`config.mk`:
```
export PLATFORM = ihp-sg13g2
export DESIGN_NAME = fetch_unit_flat
export DESIGN_NICKNAME = d
export VERILOG_FILES = /design/src/rtl/fetch_unit_if.sv /design/src/rtl/fetch_unit.sv /design/src/flat_wrapper.sv
export SDC_FILE = /design/constraint.sdc
export NUM_CORES = 1
export LEC_CHECK = 0
export ABC_AREA = 1
export BUFFER_PORTS_ARGS = -buffer_cell sg13g2_buf_2
export CAP_MARGIN = 10
export CORE_MARGIN = 18
export CORE_UTILIZATION = 50
export CTS_CLUSTER_SIZE = 7
export DETAILED_ROUTE_END_ITERATION = 12
export PLACE_DENSITY = 0.88
export REMOVE_ABC_BUFFERS = 1
export SYNTH_ARGS = -nofsm -noshare
export SYNTH_HDL_FRONTEND = slang
export SYNTH_SLANG_ARGS = --single-unit
```
`constraint.sdc`:
```
create_clock -name clk -period 3.4 [get_ports clk]
set_clock_uncertainty 0.1 [all_clocks]
set_input_delay 0.68 -clock clk [delete_from_list [all_inputs] [get_ports clk]]
set_output_delay 0.68 -clock clk [all_outputs]
set_load 0.01 [all_outputs]
```
`src/rtl/fetch_unit_if.sv`:
```
// Instruction-memory request/response bus between the fetch unit (master) and imem (slave).
interface fetch_unit_if;
  logic        imem_req;
  logic [31:0] imem_addr;
  logic        imem_rvalid;
  logic [31:0] imem_rdata;

  modport master (output imem_req, imem_addr, input imem_rvalid, imem_rdata);
  modport slave  (input imem_req, imem_addr, output imem_rvalid, imem_rdata);
endinterface

```
`src/rtl/fetch_unit.sv`:
```
// Fetch front end: owns the fetch PC, single-outstanding imem requests, redirect/kill handling.
// Optional FETCH_BUF_EN adds a 2-entry instruction buffer so fetch can run ahead during stalls.
module fetch_unit #(
  parameter logic [31:0] RESET_PC = 32'h0000_0000,
  parameter logic [31:0] NOP_INST = 32'h0000_0013
) (
  input  logic               clk,
  input  logic               rst_n,
  input  logic [2:0]         PCSel,
  input  logic [31:0]        alu_target,
  input  logic [31:0]        pred_target,
  input  logic [31:0]        correct_target,
  input  logic               stall,
  input  logic               killF,
  fetch_unit_if.master       imem,
  output logic [31:0]        instF,
  output logic [31:0]        pcF,
  output logic [31:0]        pc4F,
  output logic               validF
);
  typedef enum logic [1:0] {RST, WAIT, DROP} state_t;

  state_t      state;
  logic [31:0] pc_req;
  logic [31:0] drop_addr;
  logic        redirect;
  logic [31:0] target;
  logic        req;
  logic        take;
  logic        adv;
  logic [31:0] adv_inst;
  logic [31:0] adv_pc;

  always_comb begin
    redirect = 1'b1;
    target   = 32'h0;
    case (PCSel)
      3'd1:    target = alu_target;
      3'd2:    target = pred_target;
      3'd3:    target = correct_target;
      default: redirect = 1'b0;
    endcase
    target[1:0] = 2'b00;
  end

`ifdef FETCH_BUF_EN
  logic [31:0] buf_inst [2];
  logic [31:0] buf_pc   [2];
  logic [1:0]  count;
  logic        rd_ptr;
  logic        wr_ptr;
  logic        push;
  logic        pop;

  assign req      = (state == DROP) || ((state == WAIT) && (count != 2'd2));
  assign take     = (state == WAIT) && (count != 2'd2) && imem.imem_rvalid && !redirect;
  assign adv      = (state != RST) && !redirect && !killF && !stall && ((count != 2'd0) || take);
  assign adv_inst = (count != 2'd0) ? buf_inst[rd_ptr] : imem.imem_rdata;
  assign adv_pc   = (count != 2'd0) ? buf_pc[rd_ptr] : pc_req;
  // An empty buffer lets a response go straight to F instead of being queued.
  assign push     = take && !(adv && (count == 2'd0));
  assign pop      = adv && (count != 2'd0);

  always_ff @(posedge clk) begin
    if (push) begin
      buf_inst[wr_ptr] <= imem.imem_rdata;
      buf_pc[wr_ptr]   <= pc_req;
    end
    if (!rst_n || redirect) begin
      count  <= 2'd0;
      rd_ptr <= 1'b0;
      wr_ptr <= 1'b0;
    end else begin
      count  <= count + {1'b0, push} - {1'b0, pop};
      rd_ptr <= rd_ptr ^ pop;
      wr_ptr <= wr_ptr ^ push;
    end
  end
`else
  // Stalled or killed responses are left unconsumed; memory re-presents them.
  assign req      = (state != RST);
  assign take     = (state == WAIT) && imem.imem_rvalid && !redirect && !killF && !stall;
  assign adv      = take;
  assign adv_inst = imem.imem_rdata;
  assign adv_pc   = pc_req;
`endif

  always_ff @(posedge clk) begin
    if (!rst_n) begin
      state     <= RST;
      pc_req    <= RESET_PC;
      drop_addr <= RESET_PC;
      instF     <= NOP_INST;
      pcF       <= RESET_PC;
      validF    <= 1'b0;
    end else if (state == RST) begin
      state <= WAIT;
    end else begin
      if (redirect)
        pc_req <= target;
      else if (take)
        pc_req <= pc_req + 32'd4;

      // The stale request keeps its own address until its response is swallowed.
      if (redirect && (state == WAIT) && req && !imem.imem_rvalid) begin
        state     <= DROP;
        drop_addr <= pc_req;
      end else if ((state == DROP) && imem.imem_rvalid) begin
        state <= WAIT;
      end

      if (redirect || killF) begin
        instF  <= NOP_INST;
        validF <= 1'b0;
      end else if (adv) begin
        instF  <= adv_inst;
        pcF    <= adv_pc;
        validF <= 1'b1;
      end
    end
  end

  assign imem.imem_req  = req;
  assign imem.imem_addr = (state == DROP) ? drop_addr : pc_req;
  assign pc4F           = pcF + 32'd4;
endmodule

```
`src/flat_wrapper.sv`:
```
// flat-port wrapper written by rule: the top's interface ports become plain ports
module fetch_unit_flat 
#(
  parameter logic [31:0] RESET_PC = 32'h0000_0000,
  parameter logic [31:0] NOP_INST = 32'h0000_0013
)
  (clk, rst_n, PCSel, alu_target, pred_target, correct_target, stall, killF, instF, pcF, pc4F, validF, imem_imem_req, imem_imem_addr, imem_imem_rvalid, imem_imem_rdata);
  fetch_unit_if imem_i ();
  input  logic clk;
  input  logic rst_n;
  input  logic [2:0] PCSel;
  input  logic [31:0] alu_target;
  input  logic [31:0] pred_target;
  input  logic [31:0] correct_target;
  input  logic stall;
  input  logic killF;
  output logic [31:0] instF;
  output logic [31:0] pcF;
  output logic [31:0] pc4F;
  output logic validF;
  output wire logic [$bits(imem_i.imem_req)-1:0] imem_imem_req;
  output wire logic [$bits(imem_i.imem_addr)-1:0] imem_imem_addr;
  input wire logic [$bits(imem_i.imem_rvalid)-1:0] imem_imem_rvalid;
  input wire logic [$bits(imem_i.imem_rdata)-1:0] imem_imem_rdata;
  assign imem_imem_req = imem_i.imem_req;
  assign imem_imem_addr = imem_i.imem_addr;
  assign imem_i.imem_rvalid = imem_imem_rvalid;
  assign imem_i.imem_rdata = imem_imem_rdata;
  fetch_unit #(.RESET_PC(RESET_PC), .NOP_INST(NOP_INST)) u_core (.clk(clk), .rst_n(rst_n), .PCSel(PCSel), .alu_target(alu_target), .pred_target(pred_target), .correct_target(correct_target), .stall(stall), .killF(killF), .imem(imem_i), .instF(instF), .pcF(pcF), .pc4F(pc4F), .validF(validF));
endmodule
```
Word-level counts from Yosys, hierarchy flattened:

Cells that the tools add are included.

* register bits: 131
* output and inout port bits: 130
* logic and storage cells: 54

* bitwise gates (word level): 3
* multiplexer cells: 12
* reductions and logical operators: 25
* equality and inequality tests: 5
* $add $sub $neg: 2

Operators with widths (number)
* 32-bit two-way mux: 5
* 32-bit case mux with 3 select lines: 1
* 32-bit by 3-bit adder with 32-bit output, second input constant: 2
* 1-bit logical AND: 8
* 2-bit nonzero test: 4
* 3-bit by 2-bit equality test with 1-bit output, second input constant: 2
* 2-bit AND reduction: 3
* 1-bit logical NOT: 4
* 1-bit two-way mux: 4
* 2-bit two-way mux: 2
* 3-bit by 1-bit equality test with 1-bit output, second input constant: 1
* 1-bit NOT: 3
* 3-bit AND reduction: 1
* 3-bit nonzero test: 1
* 3-bit OR reduction: 1
* 2-bit by 1-bit equality test with 1-bit output, second input constant: 1
* 2-bit equality test, second input constant: 1
* 2-bit logical NOT: 1
* 2-bit OR reduction: 1
* 1-bit logical OR: 1

Longest topological paths before layout:

Gate-level depths: netlist of the first run.

* depth after elaboration: 9
* gate-level depth with buffers: 16
* gate-level depth less buffers: 16

Worst setup path after synthesis of the first run:

Ideal clock, no wire load.

* path kind: reg2out
* from: register u_core.pcF[2]
* to: output port pc4F[31]
* data arrival time: 2.404 ns
* data required time: 2.620 ns
* slack: 0.216 ns
* stages on the path, launching flop included: 15
* path buffers: 0
* cells stage by stage: dfrbpq_1 nand3_1 nor3_2 nand2_1 nor4_1 nand2_1 nor2_1 nand3_1 nor4_1 nand4_1 nor4_2 nand4_1 nor3_1 nand3_1 xnor2_1

* cells in the longest elaborated chain, start to end: 1

RTL lines
* start: declaration: line fetch_unit.sv:17 `output logic [31:0] pcF,`
* start signal: assignment: line fetch_unit.sv:117 `pcF <= adv_pc;`
* 32-bit by 3-bit adder with 32-bit output: line fetch_unit.sv:125 `assign pc4F = pcF + 32'd4;`
* end: declaration: line flat_wrapper.sv:19 `output logic [31:0] pc4F;`

No other way between the ends.

Final worst setup path of the first run:

* from: register u_core.pcF[4]
* to: output port pc4F[11]

Same word-level chain as after synthesis.

==> impl_metrics.py, run 1 <==
metrics = {
    "layout": {
        "final_layout_size_suffix_gt1_frac": 0.249,
        "insertedDiodeCount": 0,
        "fillers": 1081,
        "layout.cells.non_filler": 1392,
        "final_area_um2": 18100,
        "final_nets": 1527,
        "area_growth_pct": 45.2,
    },
    "clock_tree": {
        "cts-root-buf": "buf_8",
        "cts_tree": "built",
        "cts.hold.buffers_added": 0,
        "cts.clk_slew.worst_paths_ns": 0.02,
        "cts_sinks": 125,
        "numCtsBuffers": 49,
        "cts_max_path_buffers": 3,
        "clkLatencyLatePin_ns": 0.37,
        "h-tree-depth": 5,
    },
    "timing": {
        "fin_crit_sh": 1.07,
        "hold_ws_ns": 0.192,
        "setup_ws_ns": -0.239,
        "relSlewSlack": 0.844,
        "tightestPinTransition_ns": 0.390,
        "timing.fmax_ghz": 0.275,
        "rsz0062_at_grt": "true",
        "setup_violations": 5,
        "fin_crit_ns": 3.64,
        "maxSlewViolCount": 0,
        "finalHoldViolations": 0,
        "drv_fanout": 1,
    },
    "power_and_ir_drop": {
        "report.power.total_w": 0.00438,
        "sw_frac_of_total": 0.182,
        "ir_drop_v": 0.00886,
        "power_density_nw_per_um2": 242,
        "clkPwrFrac": 0.448,
        "p_int_w": 0.00359,
        "p_leak_nw": 527,
        "seq_power_share": 0.478,
        "power.switching_w": 0.000797,
        "pwr-share-comb": 0.073,
    },
    "die": {
        "taps": 0,
        "ios": 266,
        "die_h_um": 194,
        "rows": 41,
        "dieArea_um2": 37600,
        "initial_utilization": 0.512,
        "die_w_um": 194,
        "fp.coreArea_um2": 24400,
    },
    "synth": {
        "ys_top_cells_by_count": "dfrbpq_1 (125), o21ai_1 (114), inv_1 (102), nand2_1 (90), a21oi_1 (89)",
        "syn-cell-area_um2": 12500,
        "ys.flop_type": "dfrbpq_1",
        "yosysSeqAreaShare": 0.490,
        "ys_ff_latch": 125,
        "ys_warn_count": 1,
        "netlist-cell-type-count": 29,
        "yosysMostFrequentCell": "dfrbpq_1",
        "synth_area_leaders": "dfrbpq_1 (49%), o21ai_1 (8.3%), a21oi_1 (6.5%), nand2_1 (5.2%), inv_1 (4.4%)",
        "synthCells": 845,
        "yosys.area.top_type": "dfrbpq_1",
        "synth_top_area_frac": 0.490,
        "postSynthAreaPerCell_um2": 14.8,
    },
    "worst_setup_path": {
        "timing.rr.start": "u_core.adv_pc[2]",
        "cp-start-kind": "register",
        "cp_data_arrival_time_ns": 2.86,
        "worstSetupPathType": "register to output port",
        "end_kind": "output port",
        "cp_max_fo": 2,
        "crit_slowest_cell": "nor4_2",
        "crit_path_max_incr_delay_ns": 0.19,
        "startpoint": "u_core.pcF[4]",
        "worst_path_most_repeated_cell": "buf_1",
        "crit_required_ns": 2.62,
    },
    "placed_design": {
        "port_buffers": 253,
        "hpwl_mm": 26.4,
        "placed_cell_area_um2": 15800,
        "place_inst": 1250,
        "gp_congestion": 0.603,
        "dp_slack_ns": -0.0630,
    },
    "run_status": {
        "status": "complete, but fails checks",
        "violations": "max-fanout violations, negative setup slack",
    },
    "global_routing": {
        "overflow": 0,
        "grt_pass1_wl_mm": 53.4,
        "grt_pass1_vias": 7539,
        "antenna_found_initial": 0,
        "grt_usage": 0.125,
        "grt_start_max_net_pins": 17,
    },
    "detailed_routing": {
        "antenna_left": 0,
        "drc": 0,
        "wl_mm": 36.0,
        "via_count": 7820,
        "post_drt_via_cell_ratio": 5.62,
        "drt-metal2-wl_mm": 18.0,
        "wl_per_cell_um": 25.9,
        "metal3_length_mm": 15.8,
        "drt_first_pass_iters": 5,
        "route.metal4.wl_mm": 2.28,
        "dr.first_iter.drc_count": 614,
    },
    "min_path": {
        "hp-start": "u_core.drop_addr[23]",
        "hp-class": "register to register",
    },
    "flow_run": {
        "drv_cap": 0,
    },
}
==> final timing paths <==
path	endpoint	slack, ns	cells past startpoint
max reg2reg	u_core.adv_pc[30]	0.33	17
max	pc4F[11]	-0.24	31
min reg2reg	u_core.drop_addr[23]	0.19	2
min	u_core.drop_addr[23]	0.19	2
==> per-layer routing <==
layer,vias to the layer above,global-route usage,part of all wire
Metal2,3531,0.307,0.50
Metal1,3957,-,-
Metal3,328,0.192,0.44
Metal4,4,0.0147,0.063
Metal5,-,0,0.00031
==> power groups by stage <==
stage	Clock [W]	Combinational (W)	Sequential, W
after detailed placement	0	0.000309	0.00211
final	0.00197	0.000321	0.00210
after global placement	0	0.000300	0.00211
after global routing	0.00205	0.000356	0.00210
after floorplan	0	0.000152	0.00210
after CTS	0.00197	0.000313	0.00210
==> per-stage QoR <==
| step | util | setup TNS, ns |
|---|---|---|
| 2_1_floorplan | - | -97.15 |
| 3_3_place_gp | 0.649 | 0 |
| 3_5_place_dp | 0.649 | -0.0870 |
| 4_1_cts | 0.733 | -0.108 |
| 5_1_grt | 0.743 | -2.68 |
| 6_report | 0.743 | -0.631 |
==> worst max-delay path, delay by kind of cell (launching register included) <==
family,cells,cell delay (ns)
and+or+nand+nor,6,0.54
buffers and inverters,25,1.75
DFF,1,0.18
==> logic make-up after synthesis <==
kind of cell,share of synthesized area
simple gates,0.167
compound gates,0.226
other cells,0.00116
xor+xnor,0.0267
buf+inv,0.0895
flops,0.490
==> what timing repair did <==
action / in CTS / in global routing
pin swaps: 7 / 14
endpoints found under the setup margin: 9 / 18
resized for setup: 10 / 11
setup buffers: 64 / 39
gates cloned: 0 / 0
==> cell type report <==
type / count / area, um2 / area share
inverter: 103 / 568 / 0.0313
sequential: 125 / 6120 / 0.338
clock buffer: 49 / 1500 / 0.0830
multi-input combinational: 548 / 5310 / 0.293
clock inverter: 3 / 16.3 / 0.000901
tie: 131 / 951 / 0.0524
timing repair buffer: 433 / 3650 / 0.201
==> registers in the layout (all words and copies together), names as in the netlist <==
name              cells
u_core.state          2
u_core.pcF           30
u_core.adv_pc        30
u_core.validF         1
u_core.drop_addr     30
u_core.instF         32
==> layout by cell type, fill, tap and decap left out, types with 2 or more instances in the layout <==
master	n
tielo	6
nand3b_1	3
nor2_1	61
nand2b_1	3
nor3_2	10
a21oi_1	89
buf_2	268
nor4_2	4
nor2_2	3
dfrbpq_1	125
inv_1	104
a221oi_1	28
xor2_1	2
tiehi	125
a22oi_1	51
and2_1	4
buf_1	163
nor3_1	4
nand2_2	7
xnor2_1	21
nor2b_1	9
o21ai_1	114
buf_8	34
nand2_1	85
nand4_1	7
and3_1	17
buf_16	16
nand3_1	24
Power figures use the tool's default switching activity.
==> run 2: changes to the inputs <==
--- a/config.mk
+++ b/config.mk
@@ -9,10 +9,11 @@
 export BUFFER_PORTS_ARGS = -buffer_cell sg13g2_buf_2
 export CAP_MARGIN = 10
 export CORE_MARGIN = 18
-export CORE_UTILIZATION = 50
+export CORE_UTILIZATION = 45
 export CTS_CLUSTER_SIZE = 7
 export DETAILED_ROUTE_END_ITERATION = 12
-export PLACE_DENSITY = 0.88
+export GPL_ROUTABILITY_DRIVEN = 0
+export PLACE_DENSITY = 0.81
 export REMOVE_ABC_BUFFERS = 1
 export SYNTH_ARGS = -nofsm -noshare
 export SYNTH_HDL_FRONTEND = slang
==> impl_metrics.py, run 2 (synthesis gave the netlist of run 1 again) <==
metrics = {
    "timing": {
        "relSlewSlack": 0.804,
        "finalSetupTns_ns": -0.324,
        "rsz0062_at_grt": "true",
        "setup_violations": 4,
        "fin_crit_ns": 3.50,
        "tightestPinTransition_ns": 0.491,
        "fin_crit_sh": 1.03,
        "finalHoldViolations": 0,
        "timing.fmax_ghz": 0.286,
        "drv_fanout": 1,
        "maxSlewViolCount": 0,
        "setup_ws_ns": -0.103,
    },
    "layout": {
        "area_growth_pct": 42.5,
        "insertedDiodeCount": 0,
        "largest_reg_flops": 32,
        "final_layout_size_suffix_gt1_frac": 0.252,
        "final_nets": 1485,
        "fillers": 1368,
        "layout_commonest_cell": "buf_2",
        "final_cell_mix": "buf_2 (264), buf_1 (127), dfrbpq_1 (125), tiehi (125), o21ai_1 (114)",
        "top_register": "u_core.instF",
    },
    "worst_setup_path": {
        "end_kind": "output port",
        "cp_max_fo": 4,
        "cp-start-kind": "register",
        "crit_required_ns": 2.62,
        "cp_data_arrival_time_ns": 2.72,
        "worstSetupPathType": "register to output port",
    },
    "clock_tree": {
        "cts.clk_slew.worst_paths_ns": 0.02,
        "cts.hold.buffers_added": 0,
        "numCtsBuffers": 49,
        "cts-root-buf": "buf_8",
        "cts_max_path_buffers": 3,
        "clkLatencyLatePin_ns": 0.37,
        "h-tree-depth": 5,
        "cts_tree": "built",
        "cts_sinks": 125,
    },
    "detailed_routing": {
        "wl_per_cell_um": 25.8,
        "antenna_left": 0,
        "wl_mm": 34.8,
        "drc": 0,
        "dr.first_iter.drc_count": 447,
        "post_drt_via_cell_ratio": 5.48,
        "drt_first_pass_iters": 4,
        "via_count": 7404,
    },
    "min_path": {
        "hp-class": "register to register",
    },
    "global_routing": {
        "overflow": 0,
        "grt_start_max_net_pins": 17,
        "grt_pass1_wl_mm": 52.8,
        "grt_usage": 0.112,
        "antenna_found_initial": 0,
        "grt_pass1_vias": 7501,
    },
    "die": {
        "rows": 43,
        "ios": 266,
        "die_w_um": 203,
        "initial_utilization": 0.463,
        "taps": 0,
        "die_h_um": 203,
        "dieArea_um2": 41000,
        "fp.coreArea_um2": 27000,
    },
    "power_and_ir_drop": {
        "report.power.total_w": 0.00438,
        "ir_drop_v": 0.00415,
        "p_leak_nw": 694,
        "power_density_nw_per_um2": 246,
    },
    "run_status": {
        "status": "complete, but fails checks",
        "violations": "max-fanout violations, negative setup slack",
    },
    "placed_design": {
        "port_buffers": 253,
        "hpwl_mm": 27.0,
        "dp_slack_ns": -0.0411,
    },
    "flow_run": {
        "drv_cap": 0,
    },
}
==> run 2: cell count changes in the layout (fill, tap and decap cells not counted), sizes merged <==
cell	before	now
buf	482	440
==> run 2: area by class of cell <==
class	count	area, um2	share of cell area
flip-flops and latches	125	6120	0.344
multi-input cells	548	5310	0.299
repair buffers	391	3320	0.186
clock buffers	49	1500	0.0846
tie cells	131	951	0.0534
inverters	103	566	0.0318
clock inverters	3	16.3	0.000918
==> run 2: path summary, 6_finish.rpt <==
kind	startpoint	end	slack, ns	cells after the start
setup / recovery	u_core.pcF[3]	pc4F[31]	-0.10	19
hold / removal	u_core.drop_addr[10]	u_core.drop_addr[10]	0.19	2
setup reg to reg	u_core.adv_pc[3]	u_core.adv_pc[30]	0.33	17
hold reg to reg	u_core.drop_addr[10]	u_core.drop_addr[10]	0.19	2
==> run 2: timing repair <==
item                       4_1_cts  5_1_grt
pin swaps                       10       20
setup buffers                   48       38
setup endpoints to repair        9       18
gates resized for setup          9        8
==> run 2: power breakdown <==
| group | total, W | internal, W | switching (W) |
|---|---|---|---|
| clock network | 0.00196 | 0.00139 | 0.000570 |
| logic | 0.000320 | 0.000129 | 0.000190 |
| registers | 0.00210 | 0.00206 | 0.0000346 |
| total | 0.00438 | 0.00359 | 0.000795 |
==> run 2: through the flow <==
step           hold slack [ns]  std cells  instance area, um2  utilization
6_report                 0.191       1350               17800        0.659
5_1_grt                  0.203       1350               17800        0.659
4_1_cts                  0.191       1350               17800        0.658
3_5_place_dp             0.184       1251               15800        0.587
3_3_place_gp             0.181       1251               15800        0.587
2_1_floorplan            0.170        907               12900            -
==> run 2: layer usage <==
layer	up-vias	track usage	routed length (um)
Metal5	-	0	0
Metal4	0	0.00237	1060
Metal3	183	0.186	16300
Metal2	3360	0.267	17500
Metal1	3861	-	-
==> run 2: critical path, cell delays in order, from the launching register on <==
cell and delay, ns:
dfrbpq_1 0.18, nand3_1 0.12, nor3_2 0.13, nand2_2 0.10
nor4_2 0.16, nand2_2 0.08, buf_1 0.08, nor2_2 0.07
nand3_1 0.14, nor4_2 0.16, buf_2 0.12, nand4_1 0.08
buf_2 0.11, nor4_2 0.15, nand4_1 0.13, buf_2 0.12
nor3_2 0.11, nand3_1 0.12, xnor2_1 0.11, buf_2 0.09
==> run 3: changes to the inputs <==
--- a/config.mk
+++ b/config.mk
@@ -15,6 +15,7 @@
 export GPL_ROUTABILITY_DRIVEN = 0
 export PLACE_DENSITY = 0.81
 export REMOVE_ABC_BUFFERS = 1
+export SKIP_LAST_GASP = 1
 export SYNTH_ARGS = -nofsm -noshare
 export SYNTH_HDL_FRONTEND = slang
 export SYNTH_SLANG_ARGS = --single-unit
==> constraint.sdc (replaced) <==
create_clock -name clk -period 4.4 [get_ports clk]
set_clock_uncertainty 0.1 [all_clocks]
set_input_delay 0.88 -clock clk [delete_from_list [all_inputs] [get_ports clk]]
set_output_delay 0.88 -clock clk [all_outputs]
set_load 0.01 [all_outputs]
==> impl_metrics.py, run 3 (synthesis gave the netlist of run 1 again) <==
metrics = {
    "run_status": {
        "status": "complete, but fails checks",
        "violations": "max-fanout violations",
    },
    "die": {
        "dieArea_um2": 41000,
        "fp.coreArea_um2": 27000,
        "die_w_um": 203,
        "rows": 43,
        "die_h_um": 203,
        "initial_utilization": 0.463,
        "taps": 0,
        "ios": 266,
    },
    "detailed_routing": {
        "wl_per_cell_um": 25.2,
        "route.metal4.wl_um": 809,
        "antenna_left": 0,
        "metal3_length_mm": 15.6,
        "dr.first_iter.drc_count": 401,
        "wl_mm": 32.6,
        "post_drt_via_cell_ratio": 5.45,
        "drc": 0,
        "drt-metal2-wl_mm": 16.2,
        "via_count": 7068,
        "drt_first_pass_iters": 4,
    },
    "timing": {
        "fin_crit_ns": 4.07,
        "setup_ws_ns": 0.332,
        "maxSlewViolCount": 0,
        "finalHoldViolations": 0,
        "timing.fmax_ghz": 0.246,
        "setup_violations": 0,
        "finalSetupTns_ns": 0,
        "tightestPinTransition_ns": 0.319,
        "rsz0062_at_grt": "false",
        "fin_crit_sh": 0.924,
        "relSlewSlack": 0.873,
        "hold_ws_ns": 0.189,
        "drv_fanout": 1,
    },
    "clock_tree": {
        "cts_tree": "built",
        "h-tree-depth": 5,
        "numCtsBuffers": 49,
        "cts.hold.buffers_added": 0,
        "cts_sinks": 125,
        "cts.clk_slew.worst_paths_ns": 0.02,
        "cts_max_path_buffers": 3,
        "clkLatencyLatePin_ns": 0.37,
        "cts-root-buf": "buf_8",
    },
    "worst_setup_path": {
        "r2r_cells": 16,
        "reg2reg_to": "u_core.adv_pc[31]",
        "end_kind": "output port",
        "cp-start-kind": "register",
        "timing.rr.start": "u_core.adv_pc[3]",
        "r2r_slack_ns": 1.17,
        "crit_required_ns": 3.42,
        "worstSetupPathType": "register to output port",
        "cp_max_fo": 5,
        "cp_data_arrival_time_ns": 3.09,
    },
    "layout": {
        "largest_reg_flops": 32,
        "final_layout_size_suffix_gt1_frac": 0.247,
        "final_nets": 1431,
        "final_cell_mix": "buf_2 (254), dfrbpq_1 (125), tiehi (125)",
        "layout_commonest_cell": "buf_2",
        "multi_input_area_um2": 5270,
        "utilization": 0.642,
        "area_growth_pct": 38.9,
        "fillers": 1405,
        "insertedDiodeCount": 0,
        "seqCellArea_um2": 6120,
        "top_register": "u_core.instF",
    },
    "power_and_ir_drop": {
        "ir_drop_v": 0.00357,
        "report.power.total_w": 0.00338,
        "power_density_nw_per_um2": 195,
        "p_leak_nw": 713,
    },
    "placed_design": {
        "port_buffers": 253,
        "dp_slack_ns": 0.367,
        "hpwl_mm": 26.3,
    },
    "global_routing": {
        "grt_usage": 0.104,
        "grt_pass1_wl_mm": 49.1,
        "grt_pass1_vias": 7068,
        "grt_start_max_net_pins": 17,
        "metal3_usage": 0.177,
        "top_usage_layer": "Metal2",
        "antenna_found_initial": 0,
        "overflow": 0,
        "grt_util_metal2": 0.247,
        "metal4_usage": 0.000647,
    },
    "min_path": {
        "holdPathEnd": "u_core.drop_addr[16]",
        "holdPathStages": 2,
        "hp-class": "register to register",
        "hp-start": "u_core.drop_addr[16]",
    },
    "flow_run": {
        "drv_cap": 0,
    },
}
[run 3: cell types whose count changed in the layout (fill, tap and decap cells not counted)]
cell,before,now
nor2_2,3,0
nor3_2,10,8
and3_2,1,0
nor3_1,4,6
buf_1,127,83
and3_1,16,17
nand2_1,86,90
buf_2,264,254
nor2_1,61,64
nand2_2,6,2
[run 3: power breakdown]
group	switching [W]	internal, W
clock	0.000437	0.00108
sequential	0.0000264	0.00159
combinational	0.000143	0.0000992
[run 3: worst max path at each step]
stage / from / to / depth (start not counted)
after floorplan: PCSel[0] / u_core.adv_pc[4] / 12
after global placement: u_core.pcF[2] / pc4F[31] / 15
after detailed placement: u_core.pcF[2] / pc4F[31] / 15
after CTS: u_core.pcF[2] / pc4F[31] / 15
after global routing: u_core.pcF[2] / pc4F[31] / 16
final: u_core.pcF[2] / pc4F[31] / 16
[run 3: timing repair]
action | in CTS | in global routing
pin swaps | 0 | 2
setup endpoints to repair | 2 | 5
gates resized for setup | 1 | 3
setup buffers | 0 | 2
[run 3: worst max-delay path: stages (launching register included)]
cell      delay, ns
dfrbpq_1       0.22
nand3_1        0.21
nor3_2         0.17
nand2_1        0.18
nor4_2         0.16
nand2_1        0.12
nor2_1         0.11
nand3_1        0.22
nor4_2         0.19
nand4_1        0.24
nor4_2         0.18
nand4_1        0.15
buf_2          0.11
nor3_2         0.13
nand3_1        0.11
xnor2_1        0.11
buf_2          0.09
[run 3: cell type report]
class,instances,area share
clock buffers,49,0.0868
tie cells,131,0.0548
clock inverters,3,0.000942
repair buffers,337,0.168
inverters,103,0.0326
multi-input cells,548,0.304
flip-flops and latches,125,0.353
[run 3: per-layer routing]
metal,up-vias,part of all wire
Metal5,-,0
Metal4,0,0.025
Metal3,162,0.48
Metal1,3757,-
Metal2,3149,0.50
[run 3: stage by stage]
stage | instances | instance area [um2]
3_3_place_gp | 1242 | 15800
5_1_grt | 1296 | 17300
2_1_floorplan | 907 | 12900
6_report | 1296 | 17300
3_5_place_dp | 1242 | 15800
4_1_cts | 1294 | 17300
